**config.mk**
```make
export PLATFORM = ihp-sg13g2
export DESIGN_NAME = nn_run_scheduler
export DESIGN_NICKNAME = d
export VERILOG_FILES = /design/src/rtl/nn_run_scheduler.sv
export SDC_FILE = /design/constraint.sdc
export NUM_CORES = 1
export LEC_CHECK = 0
export BUFFER_PORTS_ARGS = -buffer_cell sg13g2_buf_1
export CAP_MARGIN = 20
export CORE_MARGIN = 20
export CORE_UTILIZATION = 40
export CTS_CLUSTER_DIAMETER = 150
export CTS_CLUSTER_SIZE = 7
export DETAILED_ROUTE_END_ITERATION = 10
export GPL_TIMING_DRIVEN = 0
export PLACE_DENSITY = 0.8
export SETUP_SLACK_MARGIN = 0.4
export SYNTH_ARGS = -nofsm -noshare
export SYNTH_HDL_FRONTEND = slang
export SYNTH_SLANG_ARGS = --single-unit
export TNS_END_PERCENT = 50
```
**constraint.sdc**
```tcl
create_clock -name clk -period 1.4 [get_ports clk]
set_clock_uncertainty 0.1 [all_clocks]
set_input_delay 0.28 -clock clk [delete_from_list [all_inputs] [get_ports clk]]
set_output_delay 0.28 -clock clk [all_outputs]
set_load 0.01 [all_outputs]
```
**src/rtl/nn_run_scheduler.sv**
```systemverilog
// nn_run_scheduler: run controller for the binary NN accelerator; arbitrates the shared W/X memory ports.
// Latency: start->ARM 1 cycle, ARM->RUN 1 cycle, finish/timeout->DONE 1 cycle, DONE->IDLE 1 cycle.
// Backpressure: start is never dropped (latched as pending while busy or loading); the loader has priority over starts.
module nn_run_scheduler #(
  parameter int                 W_ADDR_LEN = 20,
  parameter int                 X_ADDR_LEN = 10,
  parameter int                 W_SEL_LEN  = 2,
  parameter int                 X_SEL_LEN  = 2,
  parameter int                 CNT_LEN    = 24,
  parameter logic [CNT_LEN-1:0] TIMEOUT    = 24'hFFFFF0
) (
  input  logic                  clk,
  input  logic                  rst,
  input  logic                  start,
  output logic                  busy,
  output logic                  done,
  output logic                  error,
  output logic [CNT_LEN-1:0]    run_cycles,
  input  logic                  ld_req,
  output logic                  ld_gnt,
  input  logic [W_ADDR_LEN-1:0] ld_w_addr,
  input  logic [W_SEL_LEN-1:0]  ld_w_sel,
  input  logic                  ld_w_wq,
  input  logic [X_ADDR_LEN-1:0] ld_x_addr,
  input  logic [X_SEL_LEN-1:0]  ld_x_sel,
  input  logic                  ld_x_wq,
  input  logic                  ld_wx_write,
  output logic                  ce_en,
  input  logic                  ce_finish,
  input  logic [W_ADDR_LEN-1:0] ce_w_addr,
  input  logic [W_SEL_LEN-1:0]  ce_w_sel,
  input  logic                  ce_w_wq,
  input  logic [X_ADDR_LEN-1:0] ce_x_addr,
  input  logic [X_SEL_LEN-1:0]  ce_x_sel,
  input  logic                  ce_x_wq,
  input  logic                  ce_wx_write,
  output logic [W_ADDR_LEN-1:0] mem_w_addr,
  output logic [W_SEL_LEN-1:0]  mem_w_sel,
  output logic                  mem_w_wq,
  output logic [X_ADDR_LEN-1:0] mem_x_addr,
  output logic [X_SEL_LEN-1:0]  mem_x_sel,
  output logic                  mem_x_wq,
  output logic                  mem_wx_write
);

  typedef enum logic [2:0] {
    S_IDLE = 3'd0,
    S_LOAD = 3'd1,
    S_ARM  = 3'd2,
    S_RUN  = 3'd3,
    S_DONE = 3'd4
  } state_t;

  // Value of the run counter on the last RUN edge a timed-out inference may spend.
  localparam logic [CNT_LEN-1:0] TERM_CNT = TIMEOUT - {{(CNT_LEN-1){1'b0}}, 1'b1};

  state_t               state_q;
  logic                 pend_q;
  logic                 busy_q;
  logic                 done_q;
  logic                 error_q;
  logic                 ld_gnt_q;
  logic                 ce_en_q;
  logic [CNT_LEN-1:0]   run_cycles_q;

  // Sequencer: state plus every registered output, all updated from the transition taken.
  always_ff @(posedge clk or posedge rst) begin
    if (rst) begin
      state_q      <= S_IDLE;
      pend_q       <= 1'b0;
      busy_q       <= 1'b0;
      done_q       <= 1'b0;
      error_q      <= 1'b0;
      ld_gnt_q     <= 1'b0;
      ce_en_q      <= 1'b0;
      run_cycles_q <= '0;
    end else begin
      done_q <= 1'b0;
      // A start that cannot be accepted right now is remembered, never dropped.
      if (start && (state_q != S_IDLE)) pend_q <= 1'b1;
      case (state_q)
        S_IDLE: begin
          if (ld_req) begin
            state_q  <= S_LOAD;
            ld_gnt_q <= 1'b1;
            if (start) pend_q <= 1'b1;
          end else if (start || pend_q) begin
            state_q      <= S_ARM;
            busy_q       <= 1'b1;
            error_q      <= 1'b0;
            pend_q       <= 1'b0;
            run_cycles_q <= '0;
          end
        end
        S_LOAD: begin
          if (!ld_req) begin
            state_q  <= S_IDLE;
            ld_gnt_q <= 1'b0;
          end
        end
        S_ARM: begin
          // One cycle with ce_en low gives the engine its synchronous reset.
          state_q <= S_RUN;
          ce_en_q <= 1'b1;
        end
        S_RUN: begin
          if (run_cycles_q != '1) run_cycles_q <= run_cycles_q + 1'b1;
          if (ce_finish || (run_cycles_q == TERM_CNT)) begin
            state_q <= S_DONE;
            ce_en_q <= 1'b0;
            done_q  <= 1'b1;
            // Finish wins a tie with the terminal count.
            if (!ce_finish) error_q <= 1'b1;
          end
        end
        S_DONE: begin
          state_q <= S_IDLE;
          busy_q  <= 1'b0;
        end
        default: begin
          state_q  <= S_IDLE;
          busy_q   <= 1'b0;
          ld_gnt_q <= 1'b0;
          ce_en_q  <= 1'b0;
        end
      endcase
    end
  end

  // Memory port mux: loader owns the ports only in LOAD; writes pass only in LOAD or RUN.
  always_comb begin
    mem_w_addr   = ce_w_addr;
    mem_w_sel    = ce_w_sel;
    mem_x_addr   = ce_x_addr;
    mem_x_sel    = ce_x_sel;
    mem_wx_write = ce_wx_write;
    mem_w_wq     = 1'b0;
    mem_x_wq     = 1'b0;
    if (state_q == S_LOAD) begin
      mem_w_addr   = ld_w_addr;
      mem_w_sel    = ld_w_sel;
      mem_x_addr   = ld_x_addr;
      mem_x_sel    = ld_x_sel;
      mem_wx_write = ld_wx_write;
      mem_w_wq     = ld_w_wq;
      mem_x_wq     = ld_x_wq;
    end else if (state_q == S_RUN) begin
      mem_w_wq = ce_w_wq;
      mem_x_wq = ce_x_wq;
    end
  end

  assign busy       = busy_q;
  assign done       = done_q;
  assign error      = error_q;
  assign run_cycles = run_cycles_q;
  assign ld_gnt     = ld_gnt_q;
  assign ce_en      = ce_en_q;

endmodule
```
**ihp-sg13g2_excerpts/config.mk**
```make
# Some lines of ihp-sg13g2/config.mk
# A value set with ?= is a default, which the design's own settings replace.
export DONT_USE_CELLS += \
sg13g2_lgcp_1 \
sg13g2_sighold \
sg13g2_slgcp_1 \
sg13g2_dfrbp_2
export CORE_MARGIN ?= 17.5
export PLACE_DENSITY ?= 0.65
export MIN_ROUTING_LAYER    ?= Metal2
export MAX_ROUTING_LAYER    ?= Metal5
```
**ihp-sg13g2_excerpts/tech.lef**
```lef
# Some lines of ihp-sg13g2/lef/sg13g2_tech.lef
LAYER Metal2
  TYPE ROUTING ;
  DIRECTION VERTICAL ;
  PITCH 0.48 ;
  WIDTH 0.20 ;
END Metal2
LAYER Metal3
  TYPE ROUTING ;
  DIRECTION HORIZONTAL ;
  PITCH 0.42 ;
  WIDTH 0.20 ;
END Metal3
LAYER Metal4
  TYPE ROUTING ;
  DIRECTION VERTICAL ;
  PITCH 0.48 ;
  WIDTH 0.20 ;
END Metal4
LAYER Metal5
  TYPE ROUTING ;
  DIRECTION HORIZONTAL ;
  PITCH 0.42 ;
  WIDTH 0.20 ;
END Metal5
# Some lines of ihp-sg13g2/lef/sg13g2_stdcell.lef
SITE CoreSite
  CLASS CORE ;
  SIZE 0.48 BY 3.78 ;
END CoreSite
```
**ihp-sg13g2_excerpts/setRC.tcl**
```tcl
# Some lines of ihp-sg13g2/setRC.tcl
# kohm/um and pF/um, for estimates until the routed wires are extracted.
set_layer_rc -layer Metal2 -resistance 2.53519E-03 -capacitance 1.69121E-04
set_layer_rc -layer Metal3 -resistance 1.54329E-03 -capacitance 1.82832E-04
set_layer_rc -layer Metal4 -resistance 6.31424E-04 -capacitance 1.66454E-04
set_layer_rc -layer Metal5 -resistance 6.84051E-04 -capacitance 8.57431E-05
set_wire_rc -signal -resistance 2.07259E-03 -capacitance 1.73072E-04
set_wire_rc -clock -resistance 2.48603E-03 -capacitance 1.44812E-04
```
**ihp-sg13g2_excerpts/cells.lib**
```liberty
/* Excerpt of the cell library that the flow read, with its values unchanged. It holds, for a
   selection of cell families, the type with the most instances after synthesis of run 1. It also
   covers part of the worst setup path after layout of run 1. Delay tables are given for some arcs
   of that path, cut to the rows and columns near its slews and loads. Further tables are examples,
   with their first few index points only. Everything else is left out. */
/* ihp-sg13g2/lib/sg13g2_stdcell_typ_1p20V_25C.lib */
library (sg13g2_stdcell_typ_1p20V_25C) {
  delay_model : table_lookup;
  capacitive_load_unit (1,pf);
  leakage_power_unit : "1pW";
  time_unit : "1ns";
  voltage_unit : "1V";
  nom_temperature : 25;
  nom_voltage : 1.2;
  operating_conditions (sg13g2_stdcell_typ_1p20V_25C) {
    process : 1;
    temperature : 25;
    voltage : 1.2;
  }
  lu_table_template (TIMING_DELAY_7x7ds1) {
    variable_1 : input_net_transition;
    variable_2 : total_output_net_capacitance;
  }
  power_lut_template (passive_POWER_7x1ds1) {
    variable_1 : input_transition_time;
  }
  cell (sg13g2_buf_1) {
    area : 7.2576;
    pin (X) {
      direction : "output";
      function : "A";
      timing () {
        related_pin : "A";
        timing_sense : positive_unate;
        timing_type : combinational;
        cell_rise (TIMING_DELAY_7x7ds1) {
          index_1 ("0.0966, 0.174, 0.3294, 0.6408");
          index_2 ("0.001, 0.0234");
          values ( \
            "0.0829743, 0.149228", \
            "0.103788, 0.170779", \
            "0.132908, 0.202704", \
            "0.172056, 0.249008" \
          );
        }
      }
    }
    pin (A) {
      direction : "input";
      capacitance : 0.00226339;
    }
  }
  cell (sg13g2_buf_2) {
    area : 9.072;
    pin (X) {
      direction : "output";
      function : "A";
      timing () {
        related_pin : "A";
        timing_sense : positive_unate;
        timing_type : combinational;
        cell_rise (TIMING_DELAY_7x7ds1) {
          index_1 ("0.0186, 0.0966");
          index_2 ("0.001, 0.0468");
          values ( \
            "0.0560683, 0.126202", \
            "0.0935084, 0.164723" \
          );
        }
        cell_fall (TIMING_DELAY_7x7ds1) {
          index_1 ("0.0186, 0.0966, 0.174");
          index_2 ("0.001, 0.0468, 0.078");
          values ( \
            "0.0610477, 0.122568, 0.157706", \
            "0.0973287, 0.160149, 0.195372", \
            "0.121182, 0.185907, 0.221283" \
          );
        }
      }
    }
    pin (A) {
      direction : "input";
      capacitance : 0.00261926;
    }
  }
  cell (sg13g2_dfrbpq_1) {
    area : 48.9888;
    cell_leakage_power : 510.516;
    pin (Q) {
      direction : "output";
      function : "IQ";
    }
    pin (CLK) {
      direction : "input";
      capacitance : 0.00276968;
      internal_power () {
        rise_power (passive_POWER_7x1ds1) {
          index_1 ("0.0186, 0.0966");
          values ( \
            "0.0110468, 0.0106605" \
          );
        }
      }
    }
    pin (D) {
      direction : "input";
      capacitance : 0.00141962;
    }
    pin (RESET_B) {
      direction : "input";
      capacitance : 0.00508666;
    }
    ff (IQ,IQN) {
      clear : "RESET_B'";
      clocked_on : "CLK";
      next_state : "D";
    }
  }
  cell (sg13g2_dfrbpq_2) {
    area : 50.8032;
    pin (Q) {
      direction : "output";
      function : "IQ";
      timing () {
        related_pin : "CLK";
        timing_sense : non_unate;
        timing_type : rising_edge;
        cell_rise (TIMING_DELAY_7x7ds1) {
          index_1 ("0.0186, 0.0966");
          index_2 ("0.001, 0.0468");
          values ( \
            "0.167479, 0.239245", \
            "0.205028, 0.276785" \
          );
        }
      }
    }
    pin (CLK) {
      direction : "input";
      capacitance : 0.00277906;
    }
    pin (D) {
      direction : "input";
      capacitance : 0.00142328;
    }
    pin (RESET_B) {
      direction : "input";
      capacitance : 0.00513072;
    }
    ff (IQ,IQN) {
      clear : "RESET_B'";
      clocked_on : "CLK";
      next_state : "D";
    }
  }
  cell (sg13g2_inv_1) {
    area : 5.4432;
    cell_leakage_power : 63.0032;
    pin (Y) {
      direction : "output";
      function : "!(A)";
    }
    pin (A) {
      direction : "input";
      capacitance : 0.00286745;
    }
  }
  cell (sg13g2_mux2_1) {
    area : 18.144;
    cell_leakage_power : 246.339;
    pin (X) {
      direction : "output";
      function : "(!S*A0)+(S*A1)";
    }
    pin (A0) {
      direction : "input";
      capacitance : 0.00278055;
    }
    pin (A1) {
      direction : "input";
      capacitance : 0.00288461;
    }
    pin (S) {
      direction : "input";
      capacitance : 0.00505031;
    }
  }
  cell (sg13g2_nand4_1) {
    area : 10.8864;
    pin (Y) {
      direction : "output";
      function : "!(A*B*C*D)";
      timing () {
        related_pin : "A";
        timing_sense : negative_unate;
        timing_type : combinational;
        cell_fall (TIMING_DELAY_7x7ds1) {
          index_1 ("0.0186, 0.0966");
          index_2 ("0.001, 0.0234");
          values ( \
            "0.0571422, 0.23621", \
            "0.0832838, 0.269501" \
          );
        }
      }
    }
    pin (A) {
      direction : "input";
      capacitance : 0.00287103;
    }
    pin (B) {
      direction : "input";
      capacitance : 0.00301034;
    }
    pin (C) {
      direction : "input";
      capacitance : 0.00302907;
    }
    pin (D) {
      direction : "input";
      capacitance : 0.00299934;
    }
  }
  cell (sg13g2_nor4_2) {
    area : 21.7728;
    pin (Y) {
      direction : "output";
      function : "!(A+B+C+D)";
      timing () {
        related_pin : "D";
        timing_sense : negative_unate;
        timing_type : combinational;
        cell_rise (TIMING_DELAY_7x7ds1) {
          index_1 ("0.0186, 0.0966");
          index_2 ("0.001, 0.0468, 0.078");
          values ( \
            "0.0622659, 0.339914, 0.524625", \
            "0.0865372, 0.365531, 0.550956" \
          );
        }
      }
    }
    pin (A) {
      direction : "input";
      capacitance : 0.00575888;
    }
    pin (B) {
      direction : "input";
      capacitance : 0.00571716;
    }
    pin (C) {
      direction : "input";
      capacitance : 0.00567206;
    }
    pin (D) {
      direction : "input";
      capacitance : 0.00553397;
    }
  }
  cell (sg13g2_or3_1) {
    area : 12.7008;
    pin (X) {
      direction : "output";
      function : "(A+B+C)";
      timing () {
        related_pin : "B";
        timing_sense : positive_unate;
        timing_type : combinational;
        cell_rise (TIMING_DELAY_7x7ds1) {
          index_1 ("0.0966, 0.174");
          index_2 ("0.001, 0.0234");
          values ( \
            "0.100845, 0.168181", \
            "0.126526, 0.195142" \
          );
        }
      }
    }
    pin (A) {
      direction : "input";
      capacitance : 0.00259423;
    }
    pin (B) {
      direction : "input";
      capacitance : 0.00252763;
    }
    pin (C) {
      direction : "input";
      capacitance : 0.00240308;
    }
  }
}
```
[Word-level counts from Yosys, hierarchy flattened]
Cells that the tools add are included.
Cells by class
  $add $sub $neg: 1
  $mul: 0
  reductions and logical operators: 15
  mux-type cells: 38
  bitwise operators: 3
  div/mod/pow operators: 0
  $lt $le $gt $ge: 0
  shifts and indexed selects: 0
  equality and inequality tests: 14
Operator list (number)
  2-to-1 mux 24 bit: 3
  one-hot mux 24 bit (2 select lines): 1
  adder 24 x 1 -> 24 bit, second input constant: 1
  == test 24 bit, second input constant: 1
  != test 24 bit, second input constant: 1
  2-to-1 mux 1 bit: 21
  2-to-1 mux 20 bit: 1
  != test 2 bit, second input constant: 7
  2-to-1 mux 3 bit: 4
  one-hot mux 3 bit (4 select lines): 1
  2-to-1 mux 10 bit: 1
  AND reduction 3 bit: 3
  OR reduction 3 bit: 3
  == test 3 x 2 -> 1 bit, second input constant: 2
  one-hot mux 1 bit (3 select lines): 2
  AND reduction 5 bit: 1
  2-to-1 mux 2 bit: 2
  one-hot mux 1 bit (2 select lines): 2
  AND reduction 4 bit: 1
  == test 3 x 1 -> 1 bit, second input constant: 1
  == test 3 bit, second input constant: 1
  zero test 3 bit: 1
  != test 3 bit, second input constant: 1
  inverter 1 bit: 3
  other kinds (5): 6
Word-level totals
  memories: 0
  bits of input ports: 79
  output and inout port bits: 66
  bits in registers: 33
  bits in read-only memories: 0
  bits in writable memories: 0
  logic and storage cells: 79
  latch bits: 0

[Logic depth before layout (Yosys ltp)]
Gate-level depths: netlist of run 1.
  word-level depth: 6
  mapped depth: 8
  mapped depth without buffers: 5

[Worst setup path after synthesis of run 1]
No wires, ideal clock.
  path kind: register to register
  start: reg run_cycles_q[0] (netlist: run_cycles[0])
  end: reg run_cycles_q[22] (netlist: run_cycles[22])
  stages on the path, launching flop included: 9
  data arrival time: 1.254 ns
  slack: -0.081 ns
  library setup time: 0.127 ns
  path buffers: 3
  cells stage by stage: dfrbpq_1 > buf_8 > nand4_1 > nor4_2 > buf_2 > buf_4 > nand4_1 > nand4_1 > nand3_1
Between the ends
  longest elaborated chain between the ends: 3
  elaborated cells on any way between the ends: 6
  classes of those cells: add/sub (1); eq/ne (2); mux (2); reduce/logical (1)
RTL lines
  start: declaration: line 64  | logic [CNT_LEN-1:0] run_cycles_q;
  start signal: assignment: line 107  | if (run_cycles_q != '1) run_cycles_q <= run_cycles_q + 1'b1;
  adder 24 x 1 -> 24 bit / != test 24 bit (equally long branches): line 107
  2-to-1 mux 24 bit / != test 2 bit (equally long branches)
  one-hot mux 24 bit (2 select lines) / AND reduction 4 bit (equally long branches)
Parallel ways exist; a longest one is shown, timed or not. The select of a mux whose other input is x is not followed.
A chain may end at the register's enable or synchronous reset.

[Final worst setup path of run 1]
  start: reg run_cycles_q[0] (netlist: run_cycles[0])
  end: reg run_cycles_q[20] (netlist: run_cycles[20])
The elaborated chain is that of the path after synthesis.

[The excerpt's cells in the synthesized netlist of run 1]
Instances and area
  mux2_1: number 36, area 653.2 sq um
  dfrbpq_1: number 33, area 1616.6 sq um
  inv_1: number 21, area 114.3 sq um
  buf_1: number 13, area 94.3 sq um
  nand4_1: number 12, area 130.6 sq um
  or3_1: number 6, area 76.2 sq um
  buf_2: number 3, area 27.2 sq um
  nor4_2: number 1, area 21.8 sq um
  other types (21): number 147, area 1496.6 sq um
  all cells: number 272, area 4230.9 sq um

[Worst setup path after layout of run 1, arc by arc]
Loads are pin plus wire capacitance. Wire resistance can move a delay away from a plain table lookup.
Start of the path
  path kind: register to register
  launch clock arrival: 0.2271 ns
Arc by arc
  dfrbpq_2: timing arc CLK->Q, edge in and out rise->rise, wire delay to the input 0.0000 ns, input transition 0.0409 ns, load 0.0144 pF, arc delay 0.1992 ns
  buf_8: timing arc A->X, edge in and out rise->rise, wire delay to the input 0.0002 ns, input transition 0.0426 ns, load 0.0226 pF, arc delay 0.0759 ns
  buf_16: timing arc A->X, edge in and out rise->rise, wire delay to the input 0.0003 ns, input transition 0.0254 ns, load 0.0082 pF, arc delay 0.0607 ns
  nand4_1: timing arc A->Y, edge in and out rise->fall, wire delay to the input 0.0001 ns, input transition 0.0165 ns, load 0.0067 pF, arc delay 0.1021 ns
  buf_2: timing arc A->X, edge in and out fall->fall, wire delay to the input 0.0001 ns, input transition 0.1100 ns, load 0.0131 pF, arc delay 0.1181 ns
  nor4_2: timing arc D->Y, edge in and out fall->rise, wire delay to the input 0.0002 ns, input transition 0.0348 ns, load 0.0143 pF, arc delay 0.1477 ns
  buf_1: timing arc A->X, edge in and out rise->rise, wire delay to the input 0.0002 ns, input transition 0.1852 ns, load 0.0042 pF, arc delay 0.1155 ns
  buf_2: timing arc A->X, edge in and out rise->rise, wire delay to the input 0.0000 ns, input transition 0.0332 ns, load 0.0081 pF, arc delay 0.0740 ns
  buf_2: timing arc A->X, edge in and out rise->rise, wire delay to the input 0.0002 ns, input transition 0.0284 ns, load 0.0095 pF, arc delay 0.0738 ns
  buf_2: timing arc A->X, edge in and out rise->rise, wire delay to the input 0.0002 ns, input transition 0.0308 ns, load 0.0083 pF, arc delay 0.0732 ns
  nand4_1: timing arc A->Y, edge in and out rise->fall, wire delay to the input 0.0002 ns, input transition 0.0288 ns, load 0.0080 pF, arc delay 0.1164 ns
  buf_1: timing arc A->X, edge in and out fall->fall, wire delay to the input 0.0001 ns, input transition 0.1233 ns, load 0.0091 pF, arc delay 0.1130 ns
  nor4_2: timing arc D->Y, edge in and out fall->rise, wire delay to the input 0.0001 ns, input transition 0.0397 ns, load 0.0071 pF, arc delay 0.1056 ns
  or3_1: timing arc B->X, edge in and out rise->rise, wire delay to the input 0.0001 ns, input transition 0.1252 ns, load 0.0020 pF, arc delay 0.1134 ns
End of the path
  data arrival time: 1.7176 ns
  data required time: 1.4123 ns
  slack: -0.3052 ns

==> results summary, run 1 <==
The count of final max-slew check failures came out at 0. The max-fanout violation count came out at 0. The portion of total power attributed to combinational logic is 55.7%. The number of buffers inserted during clock tree synthesis came out at 9. The post-synthesis cell type count is 29.

The hold violation count in the final report came out at 0. Setup repair after global routing could not meet its margin everywhere. The floorplan has 26 rows. The number of synthesis warnings is 1.

The wire length per cell is 30.0 um. Setup slack on the critical path of the routed design comes to -0.305 ns. The average instance area after synthesis came out at 15.6 sq um. The number of placed instances, taps included, is 437. The area overhead of the layout relative to synthesis is 61.2%.

The total inserted antenna cells came out at 0. Once the floorplan was initialized, standard cells occupied 42.1% of the core. The required time reported for the critical path endpoint came out at 1.41 ns. In this run the critical register-to-register path is launched from run_cycles[0].

The clock edge transition at the registers on the reported setup and hold paths is 0.04 ns. The cell count after synthesis is 272. The flow ran to the end, but the final reports show violations. The number of setup violations in the final report is 67.

The highest net fanout along the worst path is 3. The critical path is of the reg2reg type. The count of placed standard cells in the final layout, fillers left out came out at 493.

The worst setup path is captured at a flip-flop. The post-synthesis instance area is 4230 sq um. The standard cell core area is 10,000 sq um. STA classifies the critical path startpoint as a flip-flop. The first-pass GRT wire length is 20,700 um. The tree built by TritonCTS fans out to 33 sinks. Synthesis inferred 33 register bits. The final reports fail on negative setup slack. In this run the remaining antenna-violating nets after routing total 0. The number of hold buffers added after CTS is 0. The count of H-tree levels built during CTS is 3. Buffers placed on the I/O ports in this run total 144. The number of tap instances came out at 0. The area share of and/or/nand/nor cells after synthesis came out at 23.7%. The number of cells on the worst hold path came out at 1. Of the available clock period, the critical path in the final layout requires 122%. The switching power of the nets is 1.69 mW. For this run, the detailed router's first-pass iteration total came to 4. Data on the critical path arrives at its endpoint at 1.72 ns. The global-route usage over all layers came out at 9.38%.

The xor/xnor cell area share of the yosys netlist came out at 0.686%. Of the cells placed in the final design, the portion with a size suffix greater than 1 is 26.8%. The net count after synthesis came out at 351. The fraction of synthesized area in multiplexers came out at 15.4%. The number of cells traversed by the worst register-to-register path came out at 13. The worst-case register-to-register setup slack came out at -0.31 ns. The routed layout has 2,980 vias. The number of global-route vias before repair came out at 2,832.

The y dimension of the die is 143 um. The portion of total power attributed to the clock network is 9.2%. The congestion estimate from routability-driven global placement came to 0.679. In this run the most critical hold path is launched from busy.

The die covers 20,400 sq um. The maximum clock frequency is 586 MHz. The max-capacitance violation count came out at 0. The worst hold endpoint is busy.

The maximum number of pins on one net before global-route repair came out at 9. The total design power came out at 5.39 mW. The clock insertion delay at the later pin of the skew report came out at 0.23 ns.

The post-synthesis compound-gate area fraction is 15.5%. The cell sitting at the root of the clock tree is a buf_4. The global route total overflow is 0.

The count of nets after finishing came out at 567. The maximum buffer depth of the clock tree came out at 2. The die boundary width is 143 um.

The reported leakage power came out at 264 nW. The via density per instance is 6.04. The number of DRC violations after detailed-routing iteration 0 came out at 208. TritonCTS built the clock tree.

The leading register cell type out of synthesis is dfrbpq_1. Tracing the worst setup path back leads to its startpoint at run_cycles[0]. Sequential cells were found to cover 38.2% of the synthesized design area. The internal power of the cells totals 3.70 mW. In this run the critical register-to-register path is captured at run_cycles[20]. The worst hold-check path type is reg2reg. For this block, the routed nets add up to 14,800 um of wire.

The maximum resistive drop on vdd came out at 10,600 uV. The worst pin sits at a relative slew slack of 88.8%. The minimum clock period after layout is 1.71 ns. The initial antenna violation count came out at 0. The detailed placer's ending HPWL came out at 10,700 um. Net switching is 31.4% of the power. After detailed routing, the number of remaining DRC violations is 0. The number of primary I/O pins came out at 145.

The relative contribution of sequential cells to total power came out at 35.2%. The total power density per cell area came out at 790 nW/um^2. The actual transition at the worst max-transition pin is 0.281 ns. The main combinational cell family by area after synthesis is simple AND/OR/NAND/NOR gates.
## power by group through the flow
stage / logic, mW / clock network, mW / registers, mW
after floorplan: 1.37 / 0 / 1.88
after global placement: 1.99 / 0 / 1.87
after detailed placement: 2.14 / 0 / 1.87
after CTS: 2.87 / 0.505 / 1.86
after global routing: 3.17 / 0.548 / 1.92
final: 3.00 / 0.493 / 1.90
## flip-flops by register name, summed over array words and instances, names as in the netlist
| register | count |
|---|---|
| pend_q | 1 |
| ld_gnt | 1 |
| state_q | 3 |
| ce_en | 1 |
| busy | 1 |
| done | 1 |
| run_cycles | 24 |
| error | 1 |
## stage by stage
stage	area, sq um	hold slack, ns	utilization (%)	TNS (ns)	setup slack (ns)
after floorplan	4400	0.202	-	-0.00717	-0.00717
after global placement	5440	0.190	54.2	-5.94	-0.250
after detailed placement	5600	0.202	55.7	-30.20	-0.682
after CTS	6590	0.192	65.6	-10.55	-0.247
after global routing	6820	0.204	67.9	-16.78	-0.402
final	6820	0.212	67.9	-11.55	-0.305
## final cells by class
type	count	area [sq um]
Fill cell	476	3230
Clock inverter	7	38.1
Sequential cell	33	1650
Timing Repair Buffer	205	2110
Clock buffer	9	131
Multi-Input combinational cell	200	2410
Inverter	21	116
Buffer	18	363
## cell usage in the layout (no fill, tap or decap), types with 8 or more instances in the layout
cell type,count
buf_4,12
dfrbpq_2,16
a22oi_1,8
inv_1,27
a21o_1,12
nand4_1,12
nor2_1,9
mux2_1,36
buf_8,14
buf_16,13
buf_1,132
o21ai_1,18
nand2_1,12
a21oi_1,9
dfrbpq_1,17
buf_2,61
and2_1,10
nand3_1,15
a221oi_1,9
## critical path: stages, from the launching register on
cell and delay, ns:
dfrbpq_2 0.20, buf_8 0.08, buf_16 0.06, nand4_1 0.10, buf_2 0.12, nor4_2 0.15
buf_1 0.12, buf_2 0.07, buf_2 0.07, buf_2 0.07, nand4_1 0.12, buf_1 0.11
nor4_2 0.11, or3_1 0.11
## worst max path at each step
stage	depth (start not counted)	endpoint	slack, ns
2_1_floorplan	7	run_cycles[23]	-0.007
3_5_place_dp	10	run_cycles[14]	-0.68
4_1_cts	13	run_cycles[20]	-0.25
6_report	13	run_cycles[20]	-0.31
5_1_grt	13	run_cycles[20]	-0.40
3_3_place_gp	5	run_cycles[3]	-0.25
## layer usage
layer | wire, um | global-route usage (%) | up-vias
Metal4 | 1110 | 0.325 | 0
Metal3 | 6510 | 14.7 | 176
Metal2 | 7170 | 23.6 | 1340
Metal5 | 0 | 0 | -
Metal1 | - | - | 1464
## repair_timing
| action | 4_1_cts | 5_1_grt |
|---|---|---|
| endpoints found under the setup margin | 90 | 85 |
| resized for setup | 105 | 36 |
| pin swaps | 11 | 18 |
| setup buffers | 34 | 6 |
| gates cloned | 0 | 0 |
## kinds of logic (layout without fill, tap and decap cells)
group                     Yosys count  in the layout
muxes                              36             36
buffers and inverters              39            260
xor gates and xnor gates            2              2
and+or+nand+nor                   102            102
AOI/OAI and AO/OA                  60             60
DFF                                33             33
## synthesized netlist by cell type, types with 5 or more instances
master,n,area (sq um)
a21o_1,12,152
a21oi_1,12,109
a221oi_1,9,131
a22oi_1,8,86.8
and2_1,11,99.8
buf_1,13,94.3
dfrbpq_1,33,1620
inv_1,21,114
mux2_1,36,653
nand2_1,14,102
nand2b_1,5,45.4
nand3_1,15,136
nand4_1,12,131
nor2_1,11,79.8
nor3_1,7,63.5
o21ai_1,18,163
or3_1,6,76.2
Note: power is estimated with default switching activity, not from simulation.
==> inputs of run 2 (changes only) <==
--- a/config.mk
+++ b/config.mk
@@ -7,6 +7,7 @@
 export LEC_CHECK = 0
 export BUFFER_PORTS_ARGS = -buffer_cell sg13g2_buf_1
 export CAP_MARGIN = 20
+export CORE_ASPECT_RATIO = 0.8
 export CORE_MARGIN = 20
 export CORE_UTILIZATION = 40
 export CTS_CLUSTER_DIAMETER = 150
==> run 2 against run 1 <==
  * Global-route usage grew 0.47 points
  * The run still ends with negative setup slack unresolved
  * Flip-flop and latch count is the same
  * Count of clock-buffer cells in the layout is the same
==> results summary, run 2 (synthesis results as in run 1) <==
The run finished, with violations left. The checks that failed: negative setup slack. The top cell types in the final layout, fill and taps aside, are buf_1, buf_2, mux2_1. The count of final max-slew check failures is 0 (unchanged).

The worst setup path is captured at an output port. The number of global-route vias before repair came out at 3,029 (+7.0%). The headroom to the max-slew limit is 89.4% (+0.63 points). The maximum buffer depth of the clock tree came out at 2 (unchanged). The actual transition at the worst max-transition pin came to 0.265 ns (-0.0158 ns). The floorplan die area came to 20,500 sq um (+0.25%). The remaining design rule violation count is 0 (unchanged).

The maximum clock frequency is 602 MHz (+2.6%). The y dimension of the die was 132 um (-7.6%). The switching power of the nets came out at 1.79 mW (+5.9%). The hold violation count in the final report was 0 (unchanged). The worst hold path terminates at error. The number of setup violations in the final report came to 66 (-1.5%). The count of nets after finishing is 571 (+0.71%). The number of DRC violations after detailed-routing iteration 0 is 357 (+72%). The portion of total power attributed to the clock network is 9.5% (+0.3 points).

The required time reported for the critical path endpoint is 1.02 ns (-0.39 ns). The total power density per cell area is 796 nW/um^2 (+0.72%). The proportion of layout cells with a drive suffix above 1 is 26.2% (-0.62 points). The relative contribution of sequential cells to total power came out at 34.8% (-0.4 points). The final weighted congestion in routability-driven placement is 0.586 (-14%).

The switching power share of the total was 32.8% (+1.4 points). The category of the most critical setup path is reg2out. The initial antenna violation count was 0 (unchanged). The portion of total power attributed to combinational logic is 55.7% (about the same). The clock insertion delay at the later pin of the skew report is 0.24 ns (about the same).

The TritonCTS sink count is 33 (unchanged). TritonCTS built the clock tree. The worst setup path is launched from a flip-flop. The maximum number of pins on one net before global-route repair came out at 9 (unchanged). The arrival time at the worst endpoint is 1.28 ns (-0.44 ns). The number of input and output port buffers inserted came out at 144 (unchanged).

The destination of the worst register-to-register timing path is run_cycles[21]. The total wire length came out at 16,300 um (+9.9%). The via density per instance came to 6.47 (+7.0%).

The wire length per cell was 32.7 um (+9.0%). The maximum resistive drop on vdd came to 7730 uV (-27%). The die boundary width came out at 155 um (+8.5%).

The final critical-path setup slack came out at -0.262 ns (+0.0435 ns). The fraction of the core area covered by cells at the end of the flow is 68.8% (+0.89 points). The reported leakage power came to 261 nW (-1.1%). The max-fanout violation count came to 0 (unchanged).

The minimum clock period after layout was 1.66 ns (-0.0435 ns). The global route total overflow is 0 (unchanged). The worst hold slack across all endpoints is 0.176 ns (-0.0363 ns). The total inserted antenna cells came out at 0 (unchanged). The setup slack after placement is -0.710 ns (-0.0275 ns). The worst hold-check path type is in2reg. The first-pass GRT wire length came out at 22,400 um (+8.5%). The number of cells on the worst hold path was 3 (+2). The number of buffers inserted during clock tree synthesis is 9 (unchanged).

The standard cell core area is 9970 sq um (-0.74%). The total via count in the routed design came out at 3,215 (+7.9%). The antenna violation net count after detailed routing is 0 (unchanged). Setup repair after global routing could not meet its margin everywhere. The detailed placer's ending HPWL was 11,100 um (+3.1%). The flip-flop count of the largest register after layout was 24 (unchanged).

The number of tap instances came out at 0 (unchanged). The highest net fanout along the worst path came to 5 (+2). The number of cell rows is 23 (-12%). In this run the critical register-to-register path is launched from run_cycles[0]. The internal power came out at 3.67 mW (-0.81%). Leaving out fill and tap cells, the most frequent cell in the layout is buf_1. The post-route clock period utilization is 119% (-3.1 points). In this run the most critical hold path is launched from ce_finish. The setup TNS came out at -11.58 ns (-0.0282 ns). The clock root buffer master is buf_4. The count of TritonRoute iterations in the first routing pass is 5 (+1). The global-route usage over all layers was 9.86% (+0.47 points). The area overhead of the layout relative to synthesis is 62.1%.

The max-capacitance violation count came to 0 (unchanged). The number of primary I/O pins came out at 145 (unchanged). The count of H-tree levels built during CTS is 3 (unchanged). The number of cells traversed by the worst register-to-register path is 13 (unchanged). The starting density of the core is 42.4% (+0.31 points).

The clock edge transition at the registers on the reported setup and hold paths is 0.05 ns (about the same). The worst-case register-to-register setup slack is -0.25 ns (+0.06 ns).
## run 2: cell types whose count changed in the layout (fill, tap and decap cells not counted), sizes merged
cell  delta
buf      +4
## run 2: what timing repair did
| action | 4_1_cts | 5_1_grt |
|---|---|---|
| resized for setup | 107 | 34 |
| endpoints found under the setup margin | 88 | 92 |
| pin swaps | 18 | 7 |
| hold buffers | 0 | 0 |
| setup buffers | 34 | 10 |
## run 2: how the worst max path moves through the flow
stage | start | end | slack (ns) | depth (start not counted)
2_1_floorplan | run_cycles[0] | run_cycles[23] | -0.007 | 7
3_3_place_gp | run_cycles[0] | run_cycles[0] | -0.24 | 7
3_5_place_dp | run_cycles[0] | run_cycles[13] | -0.71 | 10
4_1_cts | state_q[1] | mem_x_addr[8] | -0.20 | 9
5_1_grt | run_cycles[0] | run_cycles[18] | -0.34 | 12
6_report | state_q[1] | mem_x_addr[4] | -0.26 | 9
## run 2: per-layer routing
layer | routed length [um] | global-route usage (%)
Metal5 | 41 | 0
Metal4 | 1110 | 0.0225
Metal3 | 6180 | 14.2
Metal2 | 8930 | 26.8
## run 2: area by class of cell
type	count	area, sq um
sequential	33	1650
clock buffer	9	131
buffer	18	352
inverter	21	116
clock inverter	7	38.1
multi-input combinational	200	2430
fill	448	3120
timing repair buffer	209	2150
## run 2: per-stage QoR
stage / instance area (sq um) / instances / total power, mW
2_1_floorplan: 4400 / 272 / 3.26
3_3_place_gp: 5440 / 416 / 3.87
3_5_place_dp: 5600 / 437 / 4.01
4_1_cts: 6610 / 487 / 5.22
5_1_grt: 6860 / 497 / 5.68
6_report: 6860 / 497 / 5.46
## run 2: power groups by stage
stage | Combinational, mW | Clock [mW] | Sequential, mW
2_1_floorplan | 1.37 | 0 | 1.88
3_3_place_gp | 2.00 | 0 | 1.87
3_5_place_dp | 2.14 | 0 | 1.87
4_1_cts | 2.84 | 0.503 | 1.87
5_1_grt | 3.20 | 0.554 | 1.93
6_report | 3.04 | 0.517 | 1.90
## run 2: worst max-delay path, stage by stage (launching register included)
cell and delay [ns]:
dfrbpq_1 0.18, buf_2 0.08, buf_8 0.08, nor3_2 0.08, buf_4 0.13, buf_16 0.09, buf_16 0.07, buf_1 0.08
mux2_1 0.17, buf_2 0.09
==> inputs of run 3 (changes only) <==
--- a/config.mk
+++ b/config.mk
@@ -14,8 +14,9 @@
 export CTS_CLUSTER_SIZE = 7
 export DETAILED_ROUTE_END_ITERATION = 10
 export GPL_TIMING_DRIVEN = 0
-export PLACE_DENSITY = 0.8
+export PLACE_DENSITY = 0.77
 export SETUP_SLACK_MARGIN = 0.4
+export SLEW_MARGIN = 20
 export SYNTH_ARGS = -nofsm -noshare
 export SYNTH_HDL_FRONTEND = slang
 export SYNTH_SLANG_ARGS = --single-unit
==> constraint.sdc (replaced) <==
create_clock -name clk -period 1.8 [get_ports clk]
set_clock_uncertainty 0.1 [all_clocks]
set_input_delay 0.36 -clock clk [delete_from_list [all_inputs] [get_ports clk]]
set_output_delay 0.36 -clock clk [all_outputs]
set_load 0.01 [all_outputs]
==> run 3 against run 2 <==
  * The run now ends clean
  * Clock power is 26% lower
  * Design area decreased by 4.8%
  * Combinational power fell by 28%
  * Global-route usage shrank 0.068 points
  * Final cell count fell by 0.20%
  * Total power is 26% lower
  * Core utilization down 3.3 points
  * Via count fell by 2.4%
  * Die area is the same
  * Largest cell class is now multi-input gates
  * Largest power group unchanged
==> results summary, run 3 (synthesis results as in run 1) <==
The antenna violation net count after detailed routing came out at 0 (unchanged). The max-capacitance violation count is 0 (unchanged). The kind of end point of the critical path is an output port.

The maximum number of pins on one net before global-route repair is 9 (unchanged). The worst hold path begins at busy. The number of DRC violations after detailed-routing iteration 0 is 219 (-39%). The total wire length came out at 15,300 um (-6.0%). The total via count in the routed design came to 3,138 (-2.4%). The number of instances in the placed design is 437 (unchanged).

The initial antenna violation count came out at 0 (unchanged). The number of hold buffers added after CTS is 0 (unchanged). The wire length per cell came to 30.8 um (-5.8%). The TritonCTS sink count came out at 33 (unchanged).

The Metal2 wire length came to 8540 um (-4.4%). The post-route clock period utilization came out at 94.8%. The count of placed standard cells in the final layout, fillers left out is 496 (-0.20%). The area overhead of the layout relative to synthesis is 54.3%. The required time reported for the critical path endpoint came to 1.34 ns (+0.32 ns). The headroom to the max-slew limit is 83.0% (-6.4 points). The clock insertion delay at the later pin of the skew report is 0.23 ns (about the same). The floorplan die area is 20,500 sq um (unchanged). The global route total overflow came out at 0 (unchanged). The total power density per cell area is 618 nW/um^2 (-22%). The count of TritonRoute iterations in the first routing pass came to 4 (-1).

The run finished with clean final reports. The routed design could run at a clock period as short as 1.71 ns. The maximum resistive drop on vdd came out at 10,400 uV (+34%). The total inserted antenna cells was 0 (unchanged). The area after detailed placement is 5450 sq um (-2.6%). The maximum buffer depth of the clock tree is 2 (unchanged). The final weighted congestion in routability-driven placement is 0.594 (+1.4%). The hold violation count in the final report came out at 0 (unchanged). The clock edge transition at the registers on the reported setup and hold paths is 0.04 ns (about the same). The standard cell core area is 9970 sq um (unchanged).

The flip-flop count of the largest register after layout came out at 24 (unchanged). Leaving out fill and tap cells, the most frequent cell in the layout is buf_1. The arrival time at the worst endpoint came out at 1.25 ns (-0.03 ns). The worst setup path is launched from a flip-flop. The highest net fanout along the worst path came out at 8 (+3).

The number of primary I/O pins came to 145 (unchanged). The critical path is of the reg2out type. The proportion of layout cells with a drive suffix above 1 is 18.1% (-8.0 points). The maximum clock frequency came out at 586 MHz. The tree is rooted in a buf_4. The global-route usage over all layers came to 9.79% (-0.068 points).

The fraction of the core area covered by cells at the end of the flow is 65.5% (-3.3 points). In this run the critical register-to-register path is launched from run_cycles[0]. The first-pass GRT wire length was 22,200 um (-0.99%). The number of input and output port buffers inserted is 144 (unchanged). The total design power was 4.03 mW (-26%). The y dimension of the die came to 132 um (unchanged). The count of H-tree levels built during CTS is 3 (unchanged). The starting density of the core came out at 42.4% (unchanged).

The number of setup violations in the final report came out at 0 (-100%). The area of all placed cells without fillers came out at 6530 sq um (-4.8%). The total length of routed Metal3 wires is 5660 um (-8.5%). The detailed placer's ending HPWL is 11,300 um (+2.3%). Setup repair after global routing could not meet its margin everywhere. Leaving out fill and tap cells, the most frequent cells in the layout are buf_1, buf_2, mux2_1. The number of cell rows is 23 (unchanged). The CTS tree is done. In this run the worst setup path begins at state_q[1]. The number of buffers inserted during clock tree synthesis is 9 (unchanged). The remaining design rule violation count is 0 (unchanged). The number of global-route vias before repair came out at 2,903 (-4.2%). The setup TNS is 0 ns (+11.58 ns). The via density per instance is 6.33 (-2.2%). The reported leakage power came out at 263 nW (+0.70%).

The routed wire length on Metal4 is 1030 um (-7.7%). The max-fanout violation count came out at 0 (unchanged). The die boundary width came out at 155 um (unchanged).

The count of nets after finishing came out at 570 (-0.18%). The count of final max-slew check failures is 0 (unchanged). The tightest min-delay check is of the reg2reg type. The number of tap instances came out at 0 (unchanged).

The actual transition at the worst max-transition pin came out at 0.425 ns (+0.160 ns).
==> run 3: per-stage QoR <==
step,setup WS [ns],hold slack [ns]
global placement,0.120,0.188
floorplan,0.392,0.202
finish,0.0942,0.208
detailed placement,-0.205,0.200
global route,0.0114,0.214
CTS,0.115,0.211
==> run 3: worst max-delay path, stage by stage (launching register included) <==
cell and delay [ns]:
dfrbpq_1 0.17, buf_2 0.08, buf_8 0.08, nor3_2 0.08, buf_2 0.11, buf_8 0.09
buf_8 0.08, buf_16 0.07, mux2_1 0.16, buf_2 0.09
==> run 3: power by group <==
group          internal, mW  switching, mW  total, mW
logic                  1.22          0.973       2.20
clock network         0.195          0.186      0.380
registers              1.31          0.148       1.46
==> run 3: routing by layer <==
metal	vias up	share of wire [%]	global-route usage, %
Metal1	1468	-	-
Metal2	1458	56	27.0
Metal3	205	37	13.6
Metal4	7	6.7	0.180
Metal5	-	0.46	0
==> run 3: area by class of cell <==
cell class                      instances  area (sq um)
Buffer                                 18           285
Clock buffer                            9           131
Clock inverter                          7          38.1
Fill cell                             506          3450
Inverter                               21           114
Multi-Input combinational cell        200          2400
Sequential cell                        33          1630
Timing Repair Buffer                  208          1930
==> run 3: worst paths after layout <==
kind	endpoint	slack, ns	depth (start not counted)
min reg2reg	busy	0.21	1
max	mem_w_addr[12]	0.09	9
max in group asynchronous	busy	0.58	5
min	busy	0.21	1
max reg2reg	run_cycles[20]	0.10	11
min in group asynchronous	run_cycles[16]	0.43	3
==> run 3: timing repair <==
action                     in CTS  in global routing
setup endpoints to repair      67                 68
pin swaps                       7                  8
gates resized for setup        79                 19
setup buffers                  29                 14
